<file path="src/rtl/led_uart_mmio.sv">
// LED output register plus transmit-only 8N1 UART behind a single-cycle MMIO port.
// Optional: define LED_UART_TXCNT_EN to expose a 16-bit accepted-TX-write count in UART_STAT[31:16].

`ifndef XLEN
`define XLEN 32
`endif
`ifndef ADDR_W
`define ADDR_W 32
`endif
`ifndef IO_LED_WIDTH
`define IO_LED_WIDTH 16
`endif
`ifndef IO_BASE_ADDR
`define IO_BASE_ADDR 32'h1000_0000
`endif
`ifndef IO_LED_OFFSET
`define IO_LED_OFFSET 32'h0000_0000
`endif
`ifndef IO_UART_TX_OFFSET
`define IO_UART_TX_OFFSET 32'h0000_0004
`endif
`ifndef IO_UART_STAT_OFFSET
`define IO_UART_STAT_OFFSET 32'h0000_0008
`endif
`ifndef IO_UART_STAT_BUSY_BIT
`define IO_UART_STAT_BUSY_BIT 0
`endif

module led_uart_mmio #(
  parameter int UART_DIV = 868
) (
  input  logic                     clk,
  input  logic                     rst,
  input  logic                     mmio_req,
  input  logic                     mmio_we,
  input  logic [`ADDR_W-1:0]       mmio_addr,
  input  logic [`XLEN-1:0]         mmio_wdata,
  output logic [`XLEN-1:0]         mmio_rdata,
  output logic                     mmio_ready,
  output logic [`IO_LED_WIDTH-1:0] led_out,
  output logic                     uart_tx
);

  localparam int AW     = `ADDR_W;
  localparam int XW     = `XLEN;
  localparam int LW     = `IO_LED_WIDTH;
  localparam int BAUD_W = $clog2(UART_DIV);

  localparam logic [AW-1:0] LED_ADDR  = AW'(`IO_BASE_ADDR + `IO_LED_OFFSET);
  localparam logic [AW-1:0] TX_ADDR   = AW'(`IO_BASE_ADDR + `IO_UART_TX_OFFSET);
  localparam logic [AW-1:0] STAT_ADDR = AW'(`IO_BASE_ADDR + `IO_UART_STAT_OFFSET);

  localparam logic [BAUD_W-1:0] BAUD_LAST = BAUD_W'(UART_DIV - 1);

  // Handshake: a request is taken on any rising edge with mmio_req=1 (no
  // backpressure); mmio_ready is high for exactly the next cycle and, for
  // reads, mmio_rdata carries the register value as of the sampling edge.

  typedef enum logic {
    IDLE = 1'b0,
    SEND = 1'b1
  } uart_state_e;

  uart_state_e       state_q, state_d;
  logic [9:0]        frame_q, frame_d;
  logic [BAUD_W-1:0] baud_q, baud_d;
  logic [3:0]        bit_q, bit_d;
  logic              tx_q, tx_d;
  logic [LW-1:0]     led_q, led_d;
  logic [XW-1:0]     rdata_q, rdata_d;
  logic              ready_q, ready_d;

  logic          req_wr, req_rd;
  logic          hit_led, hit_tx, hit_stat;
  logic          busy;
  logic          tx_accept;
  logic [XW-1:0] stat_val;
  logic [XW-1:0] rd_val;

  assign req_wr    = mmio_req & mmio_we;
  assign req_rd    = mmio_req & ~mmio_we;
  assign hit_led   = (mmio_addr == LED_ADDR);
  assign hit_tx    = (mmio_addr == TX_ADDR);
  assign hit_stat  = (mmio_addr == STAT_ADDR);
  assign busy      = (state_q == SEND);
  assign tx_accept = req_wr & hit_tx & ~busy;

`ifdef LED_UART_TXCNT_EN
  logic [15:0] txcnt_q, txcnt_d;

  always_comb begin
    txcnt_d = txcnt_q;
    if (tx_accept) begin
      txcnt_d = txcnt_q + 16'd1;
    end
  end

  always_ff @(posedge clk) begin
    if (rst) begin
      txcnt_q <= '0;
    end else begin
      txcnt_q <= txcnt_d;
    end
  end
`endif

  always_comb begin
    stat_val = '0;
    stat_val[`IO_UART_STAT_BUSY_BIT] = busy;
`ifdef LED_UART_TXCNT_EN
    stat_val[31:16] = txcnt_q;
`endif
  end

  always_comb begin
    rd_val = '0;
    if (hit_led) begin
      rd_val[LW-1:0] = led_q;
    end else if (hit_stat) begin
      rd_val = stat_val;
    end
  end

  always_comb begin
    led_d   = led_q;
    rdata_d = rdata_q;
    ready_d = mmio_req;
    if (req_wr && hit_led) begin
      led_d = mmio_wdata[LW-1:0];
    end
    if (req_rd) begin
      rdata_d = rd_val;
    end
  end

  // frame_q holds the 10-bit frame shifted right as bits go out; tx_q is
  // loaded with the next bit in the same edge so the line stays registered.
  always_comb begin
    state_d = state_q;
    frame_d = frame_q;
    baud_d  = baud_q;
    bit_d   = bit_q;
    tx_d    = tx_q;
    case (state_q)
      IDLE: begin
        tx_d   = 1'b1;
        baud_d = '0;
        bit_d  = '0;
        if (tx_accept) begin
          frame_d = {1'b1, mmio_wdata[7:0], 1'b0};
          tx_d    = 1'b0;
          state_d = SEND;
        end
      end
      SEND: begin
        if (baud_q == BAUD_LAST) begin
          baud_d = '0;
          if (bit_q == 4'd9) begin
            bit_d   = '0;
            tx_d    = 1'b1;
            state_d = IDLE;
          end else begin
            bit_d   = bit_q + 4'd1;
            frame_d = {1'b1, frame_q[9:1]};
            tx_d    = frame_q[1];
          end
        end else begin
          baud_d = baud_q + BAUD_W'(1);
        end
      end
      default: state_d = IDLE;
    endcase
  end

  always_ff @(posedge clk) begin
    if (rst) begin
      state_q <= IDLE;
      frame_q <= '1;
      baud_q  <= '0;
      bit_q   <= '0;
      tx_q    <= 1'b1;
      led_q   <= '0;
      rdata_q <= '0;
      ready_q <= 1'b0;
    end else begin
      state_q <= state_d;
      frame_q <= frame_d;
      baud_q  <= baud_d;
      bit_q   <= bit_d;
      tx_q    <= tx_d;
      led_q   <= led_d;
      rdata_q <= rdata_d;
      ready_q <= ready_d;
    end
  end

  assign mmio_rdata = rdata_q;
  assign mmio_ready = ready_q;
  assign led_out    = led_q;
  assign uart_tx    = tx_q;

  // Upper write-data bits and the already-sent start bit are never consumed.
  logic unused_bits;
  assign unused_bits = ^{mmio_wdata[XW-1:LW], frame_q[0]};

endmodule

</file>
<file path="config.mk">
export PLATFORM = asap7
export DESIGN_NAME = led_uart_mmio
export DESIGN_NICKNAME = d
export VERILOG_FILES = /design/src/rtl/led_uart_mmio.sv
export SDC_FILE = /design/constraint.sdc
export NUM_CORES = 1
export LEC_CHECK = 0
export BUFFER_PORTS_ARGS = -buffer_cell BUFx2_ASAP7_75t_R
export CAP_MARGIN = 20
export CORE_MARGIN = 1
export CORE_UTILIZATION = 55
export CORNER = WC
export DETAILED_ROUTE_END_ITERATION = 8
export GPL_TIMING_DRIVEN = 0
export PLACE_DENSITY = 0.87
export SETUP_SLACK_MARGIN = 40.0
export SYNTH_ARGS = -nofsm -noshare
export SYNTH_HDL_FRONTEND = slang
export SYNTH_SLANG_ARGS = --single-unit
export TNS_END_PERCENT = 20
</file>
<file path="constraint.sdc">
# times in ps, capacitances in fF
create_clock -name clk -period 1280 [get_ports clk]
set_input_delay 320 -clock clk [delete_from_list [all_inputs] [get_ports clk]]
set_output_delay 320 -clock clk [all_outputs]
set_load 5 [all_outputs]
</file>
# [Yosys cells after proc, flatten, opt, wreduce, memory -nomap -nowiden]
# Index checks and enable logic that the tools add are counted.
[classes] n_mux=20 eq_ne=8 bitwise=6 n_addsub=2 reduce_logical=2
[ops] cell="$eq A32 B29 Y1 const B" count=3
[ops] cell="$mux W10" count=4
[ops] cell="$pmux W10 S2" count=2
[ops] cell="$mux W16" count=2
[ops] cell="$add A10 B1 Y10 const B" count=1
[ops] cell="$eq A10 B10 Y1 const B" count=1
[ops] cell="$mux W4" count=2
[ops] cell="$pmux W4 S2" count=1
[ops] cell="$mux W1" count=7
[ops] cell="$add A4 B1 Y4 const B" count=1
[ops] cell="$and A1 B1 Y1" count=4
[ops] cell="$eq A4 B4 Y1 const B" count=1
[ops] cell="$ne A2 B2 Y1 const B" count=2
[ops] cell="$pmux W1 S2" count=2
[ops] cell="$reduce_and A3 Y1" count=1
[ops] cell="$ne A2 B1 Y1 const B" count=1
[ops] cell="$not A1 Y1" count=2
[ops] cell="$logic_and A1 B1 Y1" count=1
[word_totals] register_bits=75 out_inout_bits=50 inputBits=68

# [Logic depth before layout (Yosys ltp)]
# Gate-level depths: netlist of run 1.
[logic_depth] word_depth=5 depth_mapped=7 mapped_depth_nobuf=5

# [Worst setup path after synthesis of run 1]
# No wires, ideal clock.
[synth_path] path_kind="input-to-reg" start="input mmio_addr[31]" end="register rdata_q[10], in the netlist mmio_rdata[10]" arrival_time_ps=651.0 setup_ps=29.8 setup_slack_ps=599.2 path_buffers=2 required_time_ps=1250.2 cell_stages=7 path_cell_list="OR4x1 > OR2x2 > OR4x1 > OR5x1 > BUFx6f > BUFx12f > OAI22x1"
[synth_via] elab_chain_len=2
[synth_rtl] element="from (decl)" line_no="36" text="input logic [`ADDR_W-1:0] mmio_addr,"
[synth_rtl] element="$eq A32 B29 Y1" line_no="82" text="assign hit_led = (mmio_addr == LED_ADDR);"
[synth_rtl] element="$mux W16" line_no="117" text="if (hit_led) begin"
[synth_rtl] element="to (signal assigned)" line_no="192" text="rdata_q <= rdata_d;"
[synth_rtl] element="to (decl)" line_no="70" text="logic [XW-1:0] rdata_q, rdata_d;"
# Every way passes these cells.
# A chain may end at the register's enable or synchronous reset.

# [Final worst setup path of run 1]
[layout_path] start="input mmio_addr[31]" end="register rdata_q[8], in the netlist mmio_rdata[8]"
# Same word-level chain as after synthesis.

==> results by group, run 1 <==
Status
  • Result of the run: complete, no violations

Timing
  • Max-slew violation total from the final report: 0
  • Relative max-transition margin: 69.83%
  • Number of hold-slack violations in the final timing report: 0
  • FMAX: 1581 MHz
  • Worst Tran Pin Value: 96.56 ps
  • Final worst path period share: 49.42%
  • RSZ-0062 raised after global routing: false
  • Min cycle time layout: about 630 ps
  • Total negative slack: 0 ps
  • Setup Viol. Count Final: 0
  • Minimum setup slack in the final design: between 600 and 700 ps
  • Fin Clk Skew: 9.269 ps

Critical path
  • Setup crit start kind: primary input
  • Number of cells on the worst reg-to-reg path: 5
  • Worst setup path class: in -> reg
  • Critical path endpoint: mmio_rdata[8]
  • Nature of the critical path endpoint: flip-flop
  • CP Launch Point: mmio_addr[31]
  • End of the worst register-to-register path: baud_q[9]
  • Data required time at the worst endpoint: 1342 ps
  • Arrival time worst endpoint: 695 ps
  • Launch instance of the worst register-to-register path: baud_q[0]
  • Max Fanout on Critical Path: 10
  • Setup slack on the worst flop-to-flop path: between 800 and 900 ps

Global route
  • Number of global-route vias before repair: around 3000
  • Total routing usage reported by global routing: 8.711%
  • First-pass GRT wire length: 1.267 mm
  • Overflow left after global routing: 0
  • Maximum number of pins on one net before global-route repair: 11

Min path
  • Class of the tightest hold or removal check: reg -> reg

Die
  • Total Die Area: 112.1 sq um
  • Starting utilization of the core area: 56.80%
  • Number of placement rows: 31
  • Die Span X: between 10 and 15 microns
  • Top-level port count: 118
  • Die outline height: around 11 microns
  • Core region area: 71.41 sq um

Yosys
  • Post-synthesis cell area: between 40 and 50 sq um
  • Most used standard cell by instance count after synthesis: DFFHQNx1
  • Most instantiated cells after synthesis: DFFHQNx1 (57), INVx1 (55), BUFx2 (31), AO21x1 (29), OA211x2 (18)
  • Mean instance size in the synthesized netlist: 0.1256 sq um
  • Distinct cell type count after synthesis: 31
  • Top FF cell, synth: DFFHQNx1
  • Top-area cell type share of the netlist area: 40.98%
  • Number of cells produced by synthesis: 323
  • Synth Warn #: 1
  • Cell taking the most area after synthesis: DFFHQNx1
  • Leading post-synthesis cells by cell area: DFFHQNx1 (41%), AO21x1 (6.3%), INVx1 (5.9%)
  • Count of state elements after synthesis: 57
  • Async set-reset flop share out of synthesis: 0%
  • Portion of the post-synthesis area used by sequential elements: 40.98%

Placed design
  • Final HPWL DP: about 630 microns
  • Placed Instances: 485
  • Number of buffers inserted by port buffering: 85
  • Post-Place Setup Slack: 555.5 ps
  • Gpl congestion: 0.5491

Clocking
  • CTS clk-pin slew, worst paths: between 40 and 50 ps
  • Clock latency on the worst-skew pair: 92 ps
  • Post-CTS setup repair buffer count: 0
  • Cell at the root of the clock tree: BUFx2
  • Clock tree from TritonCTS: done
  • CTS Sinks: 57
  • Number of buffers inserted by hold repair at cts: 0
  • Post-cts resize count: 0
  • H-tree levels: 3
  • Maximum buffer depth of the clock tree: 2
  • TritonCTS buffer count: 9

Route
  • Routed wire length: 772 microns
  • M3 Routed Length: 343 microns
  • Detailed-routing wirelength on M2: around 280 microns
  • DRC violations left: 0
  • Initial DRC Count: 104
  • Wire length per cell: 1.541 microns
  • Remaining antenna violation count after routing: 0
  • Routed vias/inst: 6.070
  • Number of optimization iterations in the first detailed-route pass: 3
  • Total number of vias: ~3000
  • Wire length on M4: 104 microns

Pwr
  • Part of the total power dissipated in combinational logic: 12.2%
  • Sw power: 19.54 uW
  • Sequential share of power: 55.2%
  • Final Total Pwr: 75.65 uW
  • Relative contribution of the clock network to total power: 32.5%
  • Sw Ratio: 25.83%
  • Worst ir drop on vdd: 0.5066 mV
  • P_leak: 0.7003 uW
  • Power density over cell area: 1499 nW/um^2
  • Internal: approximately 55 uW

Finish
  • Sequential cell area in the final layout: 16.62 sq um
  • Fill cells: 388
  • Area used by multi-input combinational logic: between 15 and 20 sq um
  • Fraction of final layout cells sized beyond drive strength 1: 43.74%
  • Layout area overhead: 24.44%
  • Non-filler instance count after layout: 501
  • Final Net Count: around 500
  • Final core utilization: 70.68%
  • Count of antenna diodes in the layout: 0

Flow run
  • Number of maximum-capacitance violations: 0
==> critical path, cell delays in order <==
cell     delay (ps)
BUFx2            24
OR4x1            66
OR2x2            42
OR4x1            68
OR5x1            80
BUFx6f           37
BUFx12f          32
OAI22x1          21
==> worst min path at each step <==
stage / start / endpoint / cells past startpoint
6_report: led_out[13] / mmio_rdata[13] / 1
3_3_place_gp: led_out[3] / mmio_rdata[3] / 1
3_5_place_dp: mmio_rdata[3] / mmio_rdata[3] / 1
5_1_grt: led_out[5] / mmio_rdata[5] / 1
4_1_cts: led_out[5] / mmio_rdata[5] / 1
2_1_floorplan: mmio_rdata[10] / mmio_rdata[10] / 1
==> per-layer routing <==
layer  GRT usage [%]  share of wire (%)  up-vias
M1                 -                  -     1273
M2             17.27                 36     1499
M3             16.32                 44      205
M4             4.826                 13       64
M5             4.568                6.1        0
M6                 0                  0        0
M7                 0                  0        -
==> metrics by stage <==
stage                     hold WS [ps]  area, sq um
final                            70.18        50.48
after global routing             75.07        50.48
after CTS                        71.70        50.48
after detailed placement         76.87        49.22
after global placement           75.68        49.22
after floorplan                  74.68        41.22
==> final cells by class <==
cell class / instances / area share [%]
Clock buffer: 14 / 2.195
Clock inverter: 2 / 0.2889
Sequential cell: 57 / 32.93
Multi-Input combinational cell: 165 / 35.10
Buffer: 45 / 7.481
Timing Repair Buffer: 85 / 12.28
Tie cell: 16 / 1.386
Tap cell: 62 / 3.582
Inverter: 55 / 4.766
==> registers in the layout, summed over array words and instances (netlist names) <==
name	count
led_out	16
bit_q	4
frame_q	8
baud_q	10
mmio_rdata	16
busy	1
mmio_ready	1
uart_tx	1
==> cell families after synthesis <==
kind of cell              Yosys count  synth area share, %
AOI/OAI and AO/OA                  83                23.65
xor gates and xnor gates            4                1.582
buffers and inverters             100                15.24
DFF                                57                40.98
other                               1               0.1078
and+or+nand+nor                    78                18.44
==> power groups by stage <==
stage	Sequential, uW	Clock (uW)	Combinational (uW)
6_report	41.8	24.6	9.27
5_1_grt	41.8	26.0	9.63
4_1_cts	41.8	24.6	9.23
3_5_place_dp	43.6	0	9.19
3_3_place_gp	43.6	0	9.13
2_1_floorplan	43.5	0	6.19
==> layout by cell type, fill, tap and decap left out, types with 10 or more instances in the layout <==
master	synthesis	routed
AO21x1	29	29
BUFx2	31	128
BUFx3	11	11
DFFHQNx1	57	57
INVx1	55	55
NAND2x1	10	10
NOR2x1	15	15
OA211x2	18	18
OAI22x1	15	15
TIELOx1	1	16
Note: power is estimated with default switching activity, not from simulation.
==> inputs of run 2 (changes only) <==
CORE_UTILIZATION = 51   (was 55)
PLACE_DENSITY = 0.82   (was 0.87)
clock period = 610 ps   (was 1280 ps; I/O delays follow)
==> results by group, run 2 (synthesis results as in run 1) <==
Min path
  • Hold path cells: 1 (unchanged)
  • Class of the tightest hold or removal check: reg -> reg

Critical path
  • Worst setup path class: in -> reg
  • Setup slack on the worst flop-to-flop path: 178 ps (-668 ps)
  • Arrival time worst endpoint: 529 ps (-166 ps)
  • Data required time at the worst endpoint: 675 ps (-667 ps)
  • Max Fanout on Critical Path: 10 (unchanged)
  • Nature of the critical path endpoint: flip-flop
  • Setup crit start kind: primary input
  • Number of cells on the worst reg-to-reg path: 5 (unchanged)

Pwr
  • Worst ir drop on vdd: 1.046 mV (+110%)
  • Power density over cell area: 3599 nW/um^2 (+140%)
  • Relative contribution of the clock network to total power: 42.3% (+9.8 points)
  • P_leak: 0.7188 uW (+2.6%)
  • Part of the total power dissipated in combinational logic: 10.3% (-1.9 points)
  • Sequential share of power: 47.4% (-7.8 points)
  • Internal: 140.2 uW (+150%)
  • Sw power: 43.68 uW (+120%)
  • Sw Ratio: 23.67% (-2.2 points)

Timing
  • Worst Tran Pin Value: 99.24 ps (+2.681 ps)
  • Setup Viol. Count Final: 0 (unchanged)
  • FMAX: 2153 MHz
  • Minimum setup slack in the final design: 145.5 ps (-501.9 ps)
  • Final worst path period share: between 70% and 80%
  • Fin Clk Skew: 8.792 ps (-0.4773 ps)
  • Max-slew violation total from the final report: 0 (unchanged)
  • Total negative slack: 0 ps (unchanged)
  • Min cycle time layout: 464.5 ps
  • Number of hold-slack violations in the final timing report: 0 (unchanged)
  • RSZ-0062 raised after global routing: false
  • Worst Hold Slack: 69.80 ps (-0.3712 ps)
  • Relative max-transition margin: 68.99% (-0.84 points)

Global route
  • Number of global-route vias before repair: 2967 (-1.4%)
  • Global routing M4 resource utilization: 4.514% (-0.31 points)
  • Maximum number of pins on one net before global-route repair: 11 (unchanged)
  • M3 routing resource usage after global routing: 15.64% (-0.67 points)
  • Grt peak-use layer: M2
  • First-pass GRT wire length: 1.321 mm (+4.3%)
  • M2 demand-to-capacity share in global routing: 17.92% (+0.65 points)
  • Total routing usage reported by global routing: 8.573% (-0.14 points)
  • Overflow left after global routing: 0 (unchanged)

Clocking
  • Post-CTS setup repair buffer count: 0 (unchanged)
  • Number of buffers inserted by hold repair at cts: 0 (unchanged)
  • TritonCTS buffer count: 9 (unchanged)
  • Post-cts resize count: 0 (unchanged)
  • Clock tree from TritonCTS: done
  • Clock latency on the worst-skew pair: 94 ps (+2 ps)
  • CTS Sinks: 57 (unchanged)
  • H-tree levels: 3 (unchanged)
  • CTS clk-pin slew, worst paths: 47 ps (about the same)
  • Maximum buffer depth of the clock tree: 2 (unchanged)
  • Cell at the root of the clock tree: BUFx2

Route
  • Wire length on M4: 95 microns (-8.7%)
  • Wire length per cell: 1.624 microns (+5.4%)
  • Remaining antenna violation count after routing: 0 (unchanged)
  • Total number of vias: 3108 (+2.2%)
  • Routed vias/inst: 6.179 (+1.8%)
  • Number of optimization iterations in the first detailed-route pass: 3 (unchanged)
  • Initial DRC Count: 94 (-9.6%)
  • Detailed-routing wirelength on M2: 307 microns (+11%)
  • M3 Routed Length: 365 microns (+6.4%)
  • DRC violations left: 0 (unchanged)
  • Routed wire length: 817 microns (+5.8%)

Die
  • Total Die Area: 119.2 sq um (+6.4%)
  • Starting utilization of the core area: 53.01% (-3.8 points)
  • Die Span X: 10.92 microns (+3.1%)
  • Top-level port count: 118 (unchanged)
  • Die outline height: 10.92 microns (+3.1%)
  • Number of placement rows: 32 (+3.2%)
  • Core region area: 76.52 sq um (+7.1%)

Finish
  • Count of antenna diodes in the layout: 0 (unchanged)
  • Fill cells: 430 (+11%)
  • Cell area after layout: 51.28 sq um (+1.6%)
  • Top library cells by usage in the layout, fill and taps aside: BUFx2 (126), DFFHQNx1 (57), INVx1 (55)
  • Final Net Count: 502 (unchanged)
  • Layout area overhead: 26.42%
  • Fraction of final layout cells sized beyond drive strength 1: 43.74% (unchanged)
  • Most frequent standard cell in the layout excluding fill and tap cells: BUFx2

Placed design
  • Post-Place Setup Slack: 52.29 ps (-503.2 ps)
  • Number of buffers inserted by port buffering: 85 (unchanged)
  • Final HPWL DP: 658.1 microns (+5.1%)
  • Total placed instance area: 49.28 sq um (+0.12%)
  • Gpl congestion: 0.5504 (+0.24%)

Status
  • Result of the run: complete, no violations

Flow run
  • Number of maximum-capacitance violations: 0 (unchanged)
## run 2: cell count changes in the layout (fill, tap and decap cells not counted)
cell	delta
BUFx24	+1
INVx3	-2
INVx5	+1
BUFx4f	-1
BUFx2	-2
BUFx10	+3
## run 2: final cells by class
type / count / area (sq um) / area share [%]
tie cells: 16 / 0.6998 / 1.365
repair buffers: 85 / 6.197 / 12.08
well taps: 64 / 1.866 / 3.639
clock inverters: 1 / 0.1021 / 0.1990
inverters: 55 / 2.406 / 4.691
multi-input cells: 165 / 17.71 / 34.55
plain buffers: 45 / 3.776 / 7.364
flip-flops and latches: 57 / 16.62 / 32.41
clock buffers: 15 / 1.895 / 3.696
## run 2: final timing paths
kind / from / to
setup reg to reg: baud_q[0] / baud_q[9]
hold / removal: led_out[1] / mmio_rdata[1]
hold reg to reg: led_out[1] / mmio_rdata[1]
setup / recovery: mmio_addr[24] / mmio_rdata[8]
## run 2: worst max-delay path, stage by stage
cell     delay (ps)
BUFx2            24
OR4x1            68
OR2x2            43
OR4x1            65
OR5x1            81
BUFx6f           38
BUFx12f          32
OAI22x1          21
## run 2: power groups by stage
stage	Sequential (uW)	Clock, uW	Combinational [uW]
floorplan	91.2	0	12.5
global placement	91.2	0	18.6
detailed placement	91.2	0	18.8
CTS	87.5	78.2	18.9
global route	87.4	81.3	19.8
finish	87.4	78.1	19.0
## run 2: through the flow
step	util (%)	total power [uW]	std cells
global route	67.02	188.6	503
floorplan	-	103.7	338
global placement	64.41	109.9	487
finish	67.02	184.6	503
CTS	67.02	184.5	503
detailed placement	64.41	110.0	487
## run 2: layer usage
| metal | part of all wire, % | vias to the layer above |
|---|---|---|
| M7 | 0 | - |
| M1 | - | 1273 |
| M3 | 45 | 205 |
| M4 | 12 | 55 |
| M6 | 0 | 0 |
| M2 | 38 | 1575 |
| M5 | 5.9 | 0 |
==> inputs of run 3 (changes only) <==
clock period = 462 ps   (was 610 ps; I/O delays follow)
==> results by group, run 3 (synthesis results as in run 1) <==
Pwr
  • Final Total Pwr: 209.4 uW (+13%)
  • Power density over cell area: 4126 nW/um^2 (+15%)
  • Sw power: 55.21 uW (+26%)
  • Sw Ratio: 26.37% (+2.7 points)
  • Internal: 153.4 uW (+9.5%)
  • Worst ir drop on vdd: 1.256 mV (+20%)
  • Sequential share of power: 55.1% (+7.7 points)
  • Part of the total power dissipated in combinational logic: 12.0% (+1.7 points)
  • Relative contribution of the clock network to total power: 32.9% (-9.4 points)
  • P_leak: 0.7058 uW (-1.8%)

Clocking
  • Cell at the root of the clock tree: BUFx2
  • Maximum buffer depth of the clock tree: 2 (unchanged)
  • TritonCTS buffer count: 9 (unchanged)
  • H-tree levels: 3 (unchanged)
  • Clock latency on the worst-skew pair: 93 ps (about the same)
  • CTS clk-pin slew, worst paths: 46 ps (about the same)
  • Clock tree from TritonCTS: done
  • CTS Sinks: 57 (unchanged)

Die
  • Number of placement rows: 32 (unchanged)
  • Core region area: 76.52 sq um (unchanged)
  • Starting utilization of the core area: 53.01% (unchanged)
  • Top-level port count: 118 (unchanged)
  • Die Span X: 10.92 microns (unchanged)
  • Total Die Area: 119.2 sq um (unchanged)
  • Die outline height: 10.92 microns (unchanged)

Timing
  • Number of hold-slack violations in the final timing report: 0 (unchanged)
  • Relative max-transition margin: 69.85% (+0.86 points)
  • RSZ-0062 raised after global routing: true
  • Max-slew violation total from the final report: 0 (unchanged)
  • Worst Hold Slack: 55.52 ps (-14.28 ps)
  • Setup Viol. Count Final: 0 (unchanged)
  • Total negative slack: 0 ps (unchanged)
  • Fin Clk Skew: 9.520 ps (+0.7288 ps)
  • FMAX: 2397 MHz
  • Min cycle time layout: 417.2 ps
  • Minimum setup slack in the final design: 44.79 ps (-100.8 ps)
  • Worst Tran Pin Value: 96.49 ps (-2.746 ps)
  • Final worst path period share: 90.30%

Route
  • Wire length on M4: 87 microns (-8.4%)
  • Remaining antenna violation count after routing: 0 (unchanged)
  • M3 Routed Length: 350 microns (-4.1%)
  • Routed vias/inst: 6.063 (-1.9%)
  • Detailed-routing wirelength on M2: 303 microns (-1.3%)
  • Initial DRC Count: 72 (-23%)
  • DRC violations left: 0 (unchanged)
  • Routed wire length: 789 microns (-3.4%)
  • Number of optimization iterations in the first detailed-route pass: 3 (unchanged)
  • Wire length per cell: 1.562 microns (-3.8%)
  • Total number of vias: 3062 (-1.5%)

Global route
  • Total routing usage reported by global routing: 8.425% (-0.15 points)
  • Maximum number of pins on one net before global-route repair: 11 (unchanged)
  • Overflow left after global routing: 0 (unchanged)
  • First-pass GRT wire length: 1.321 mm (unchanged)
  • Number of global-route vias before repair: 3055 (+3.0%)

Critical path
  • End of the worst register-to-register path: baud_q[9]
  • Worst setup path class: in -> reg
  • Nature of the critical path endpoint: flip-flop
  • Number of cells on the worst reg-to-reg path: 5 (unchanged)
  • Crit path largest cell delay: 76 ps (-4 ps)
  • Slowest cell on the critical path: OR4x2
  • Setup crit start kind: primary input
  • Launch instance of the worst register-to-register path: baud_q[1]
  • Data required time at the worst endpoint: 547 ps (-128 ps)
  • Buffering stage count on the worst path with inverters included: 3 (unchanged)
  • Setup slack on the worst flop-to-flop path: 50 ps (-129 ps)
  • Cells along the critical path: BUFx2, OR4x2, OR3x1, OR3x1, OR2x4, BUFx6f, OA211x2, BUFx3
  • Max Fanout on Critical Path: 10 (unchanged)
  • Kind of cell adding the most delay to the critical path: simple AND/OR/NAND/NOR gates
  • Arrival time worst endpoint: 502 ps (-27 ps)
  • Most repeated library cell on the critical path: OR3x1

Finish
  • Fill cells: 443 (+3.0%)
  • Fraction of final layout cells sized beyond drive strength 1: 43.99% (+0.26 points)
  • Count of antenna diodes in the layout: 0 (unchanged)
  • Final Net Count: 505 (+0.60%)
  • Top library cells by usage in the layout, fill and taps aside: BUFx2 (128), DFFHQNx1 (57), INVx1 (55)
  • Final core utilization: 66.31% (-0.71 points)
  • Layout area overhead: 25.09%
  • Most frequent standard cell in the layout excluding fill and tap cells: BUFx2

Min path
  • Min-Delay Endpoint: mmio_ready
  • Class of the tightest hold or removal check: in -> reg
  • Hold path cells: 2 (+1)
  • Hold path startpoint: mmio_req

Placed design
  • Final HPWL DP: 635.4 microns (-3.4%)
  • Number of buffers inserted by port buffering: 85 (unchanged)
  • Gpl congestion: 0.5460 (-0.80%)
  • Post-Place Setup Slack: -49.84 ps (-102.1 ps)

Status
  • Result of the run: complete, no violations

Flow run
  • Number of maximum-capacitance violations: 0 (unchanged)
[run 3: area by class of cell]
cell class              instances  area (sq um)  share of cell area, %
clock buffers                  13         1.079                  2.126
flip-flops and latches         57         16.62                  32.76
repair buffers                 88         6.415                  12.64
plain buffers                  45         3.791                  7.471
tie cells                      16        0.6998                  1.379
multi-input cells             165         17.71                  34.91
inverters                      55         2.406                  4.741
clock inverters                 2        0.1458                 0.2874
well taps                      64         1.866                  3.678
[run 3: worst max path at each step]
stage,from,to,slack [ps],cells after the start
final,mmio_addr[4],led_out[0],45,8
after global routing,baud_q[1],baud_q[9],40,5
after CTS,mmio_addr[25],mmio_rdata[6],47,8
after detailed placement,mmio_addr[13],led_out[11],-50,8
after global placement,mmio_addr[13],led_out[14],-49,8
after floorplan,mmio_addr[5],led_out[0],-4,7
[run 3: through the flow]
step / area (sq um) / std cells
after floorplan: 41.22 / 338
after global placement: 49.28 / 487
after detailed placement: 49.28 / 487
after CTS: 50.72 / 505
after global routing: 50.74 / 505
final: 50.74 / 505
[run 3: power by group through the flow]
stage | clock [uW] | sequential (uW) | combinational (uW)
3_3_place_gp | 0 | 120 | 24.4
6_report | 69.0 | 115 | 25.1
4_1_cts | 69.2 | 115 | 24.9
5_1_grt | 73.3 | 115 | 26.3
2_1_floorplan | 0 | 120 | 16.4
3_5_place_dp | 0 | 120 | 24.6
[run 3: layer usage]
metal  GRT usage [%]  share of wire (%)  vias to the layer above
M6                 0                  0                        0
M2             18.34                 38                     1531
M4             3.611                 11                       53
M3             15.28                 44                      200
M5             4.375                6.1                        0
M1                 -                  -                     1278
M7                 0                  0                        -
[run 3: what timing repair did]
| action | CTS | global route |
|---|---|---|
| hold buffers | 0 | 0 |
| resized for setup | 0 | 1 |
| endpoints found under the hold margin | 0 | 0 |
| setup buffers | 3 | 0 |
| setup endpoints to repair | 1 | 2 |
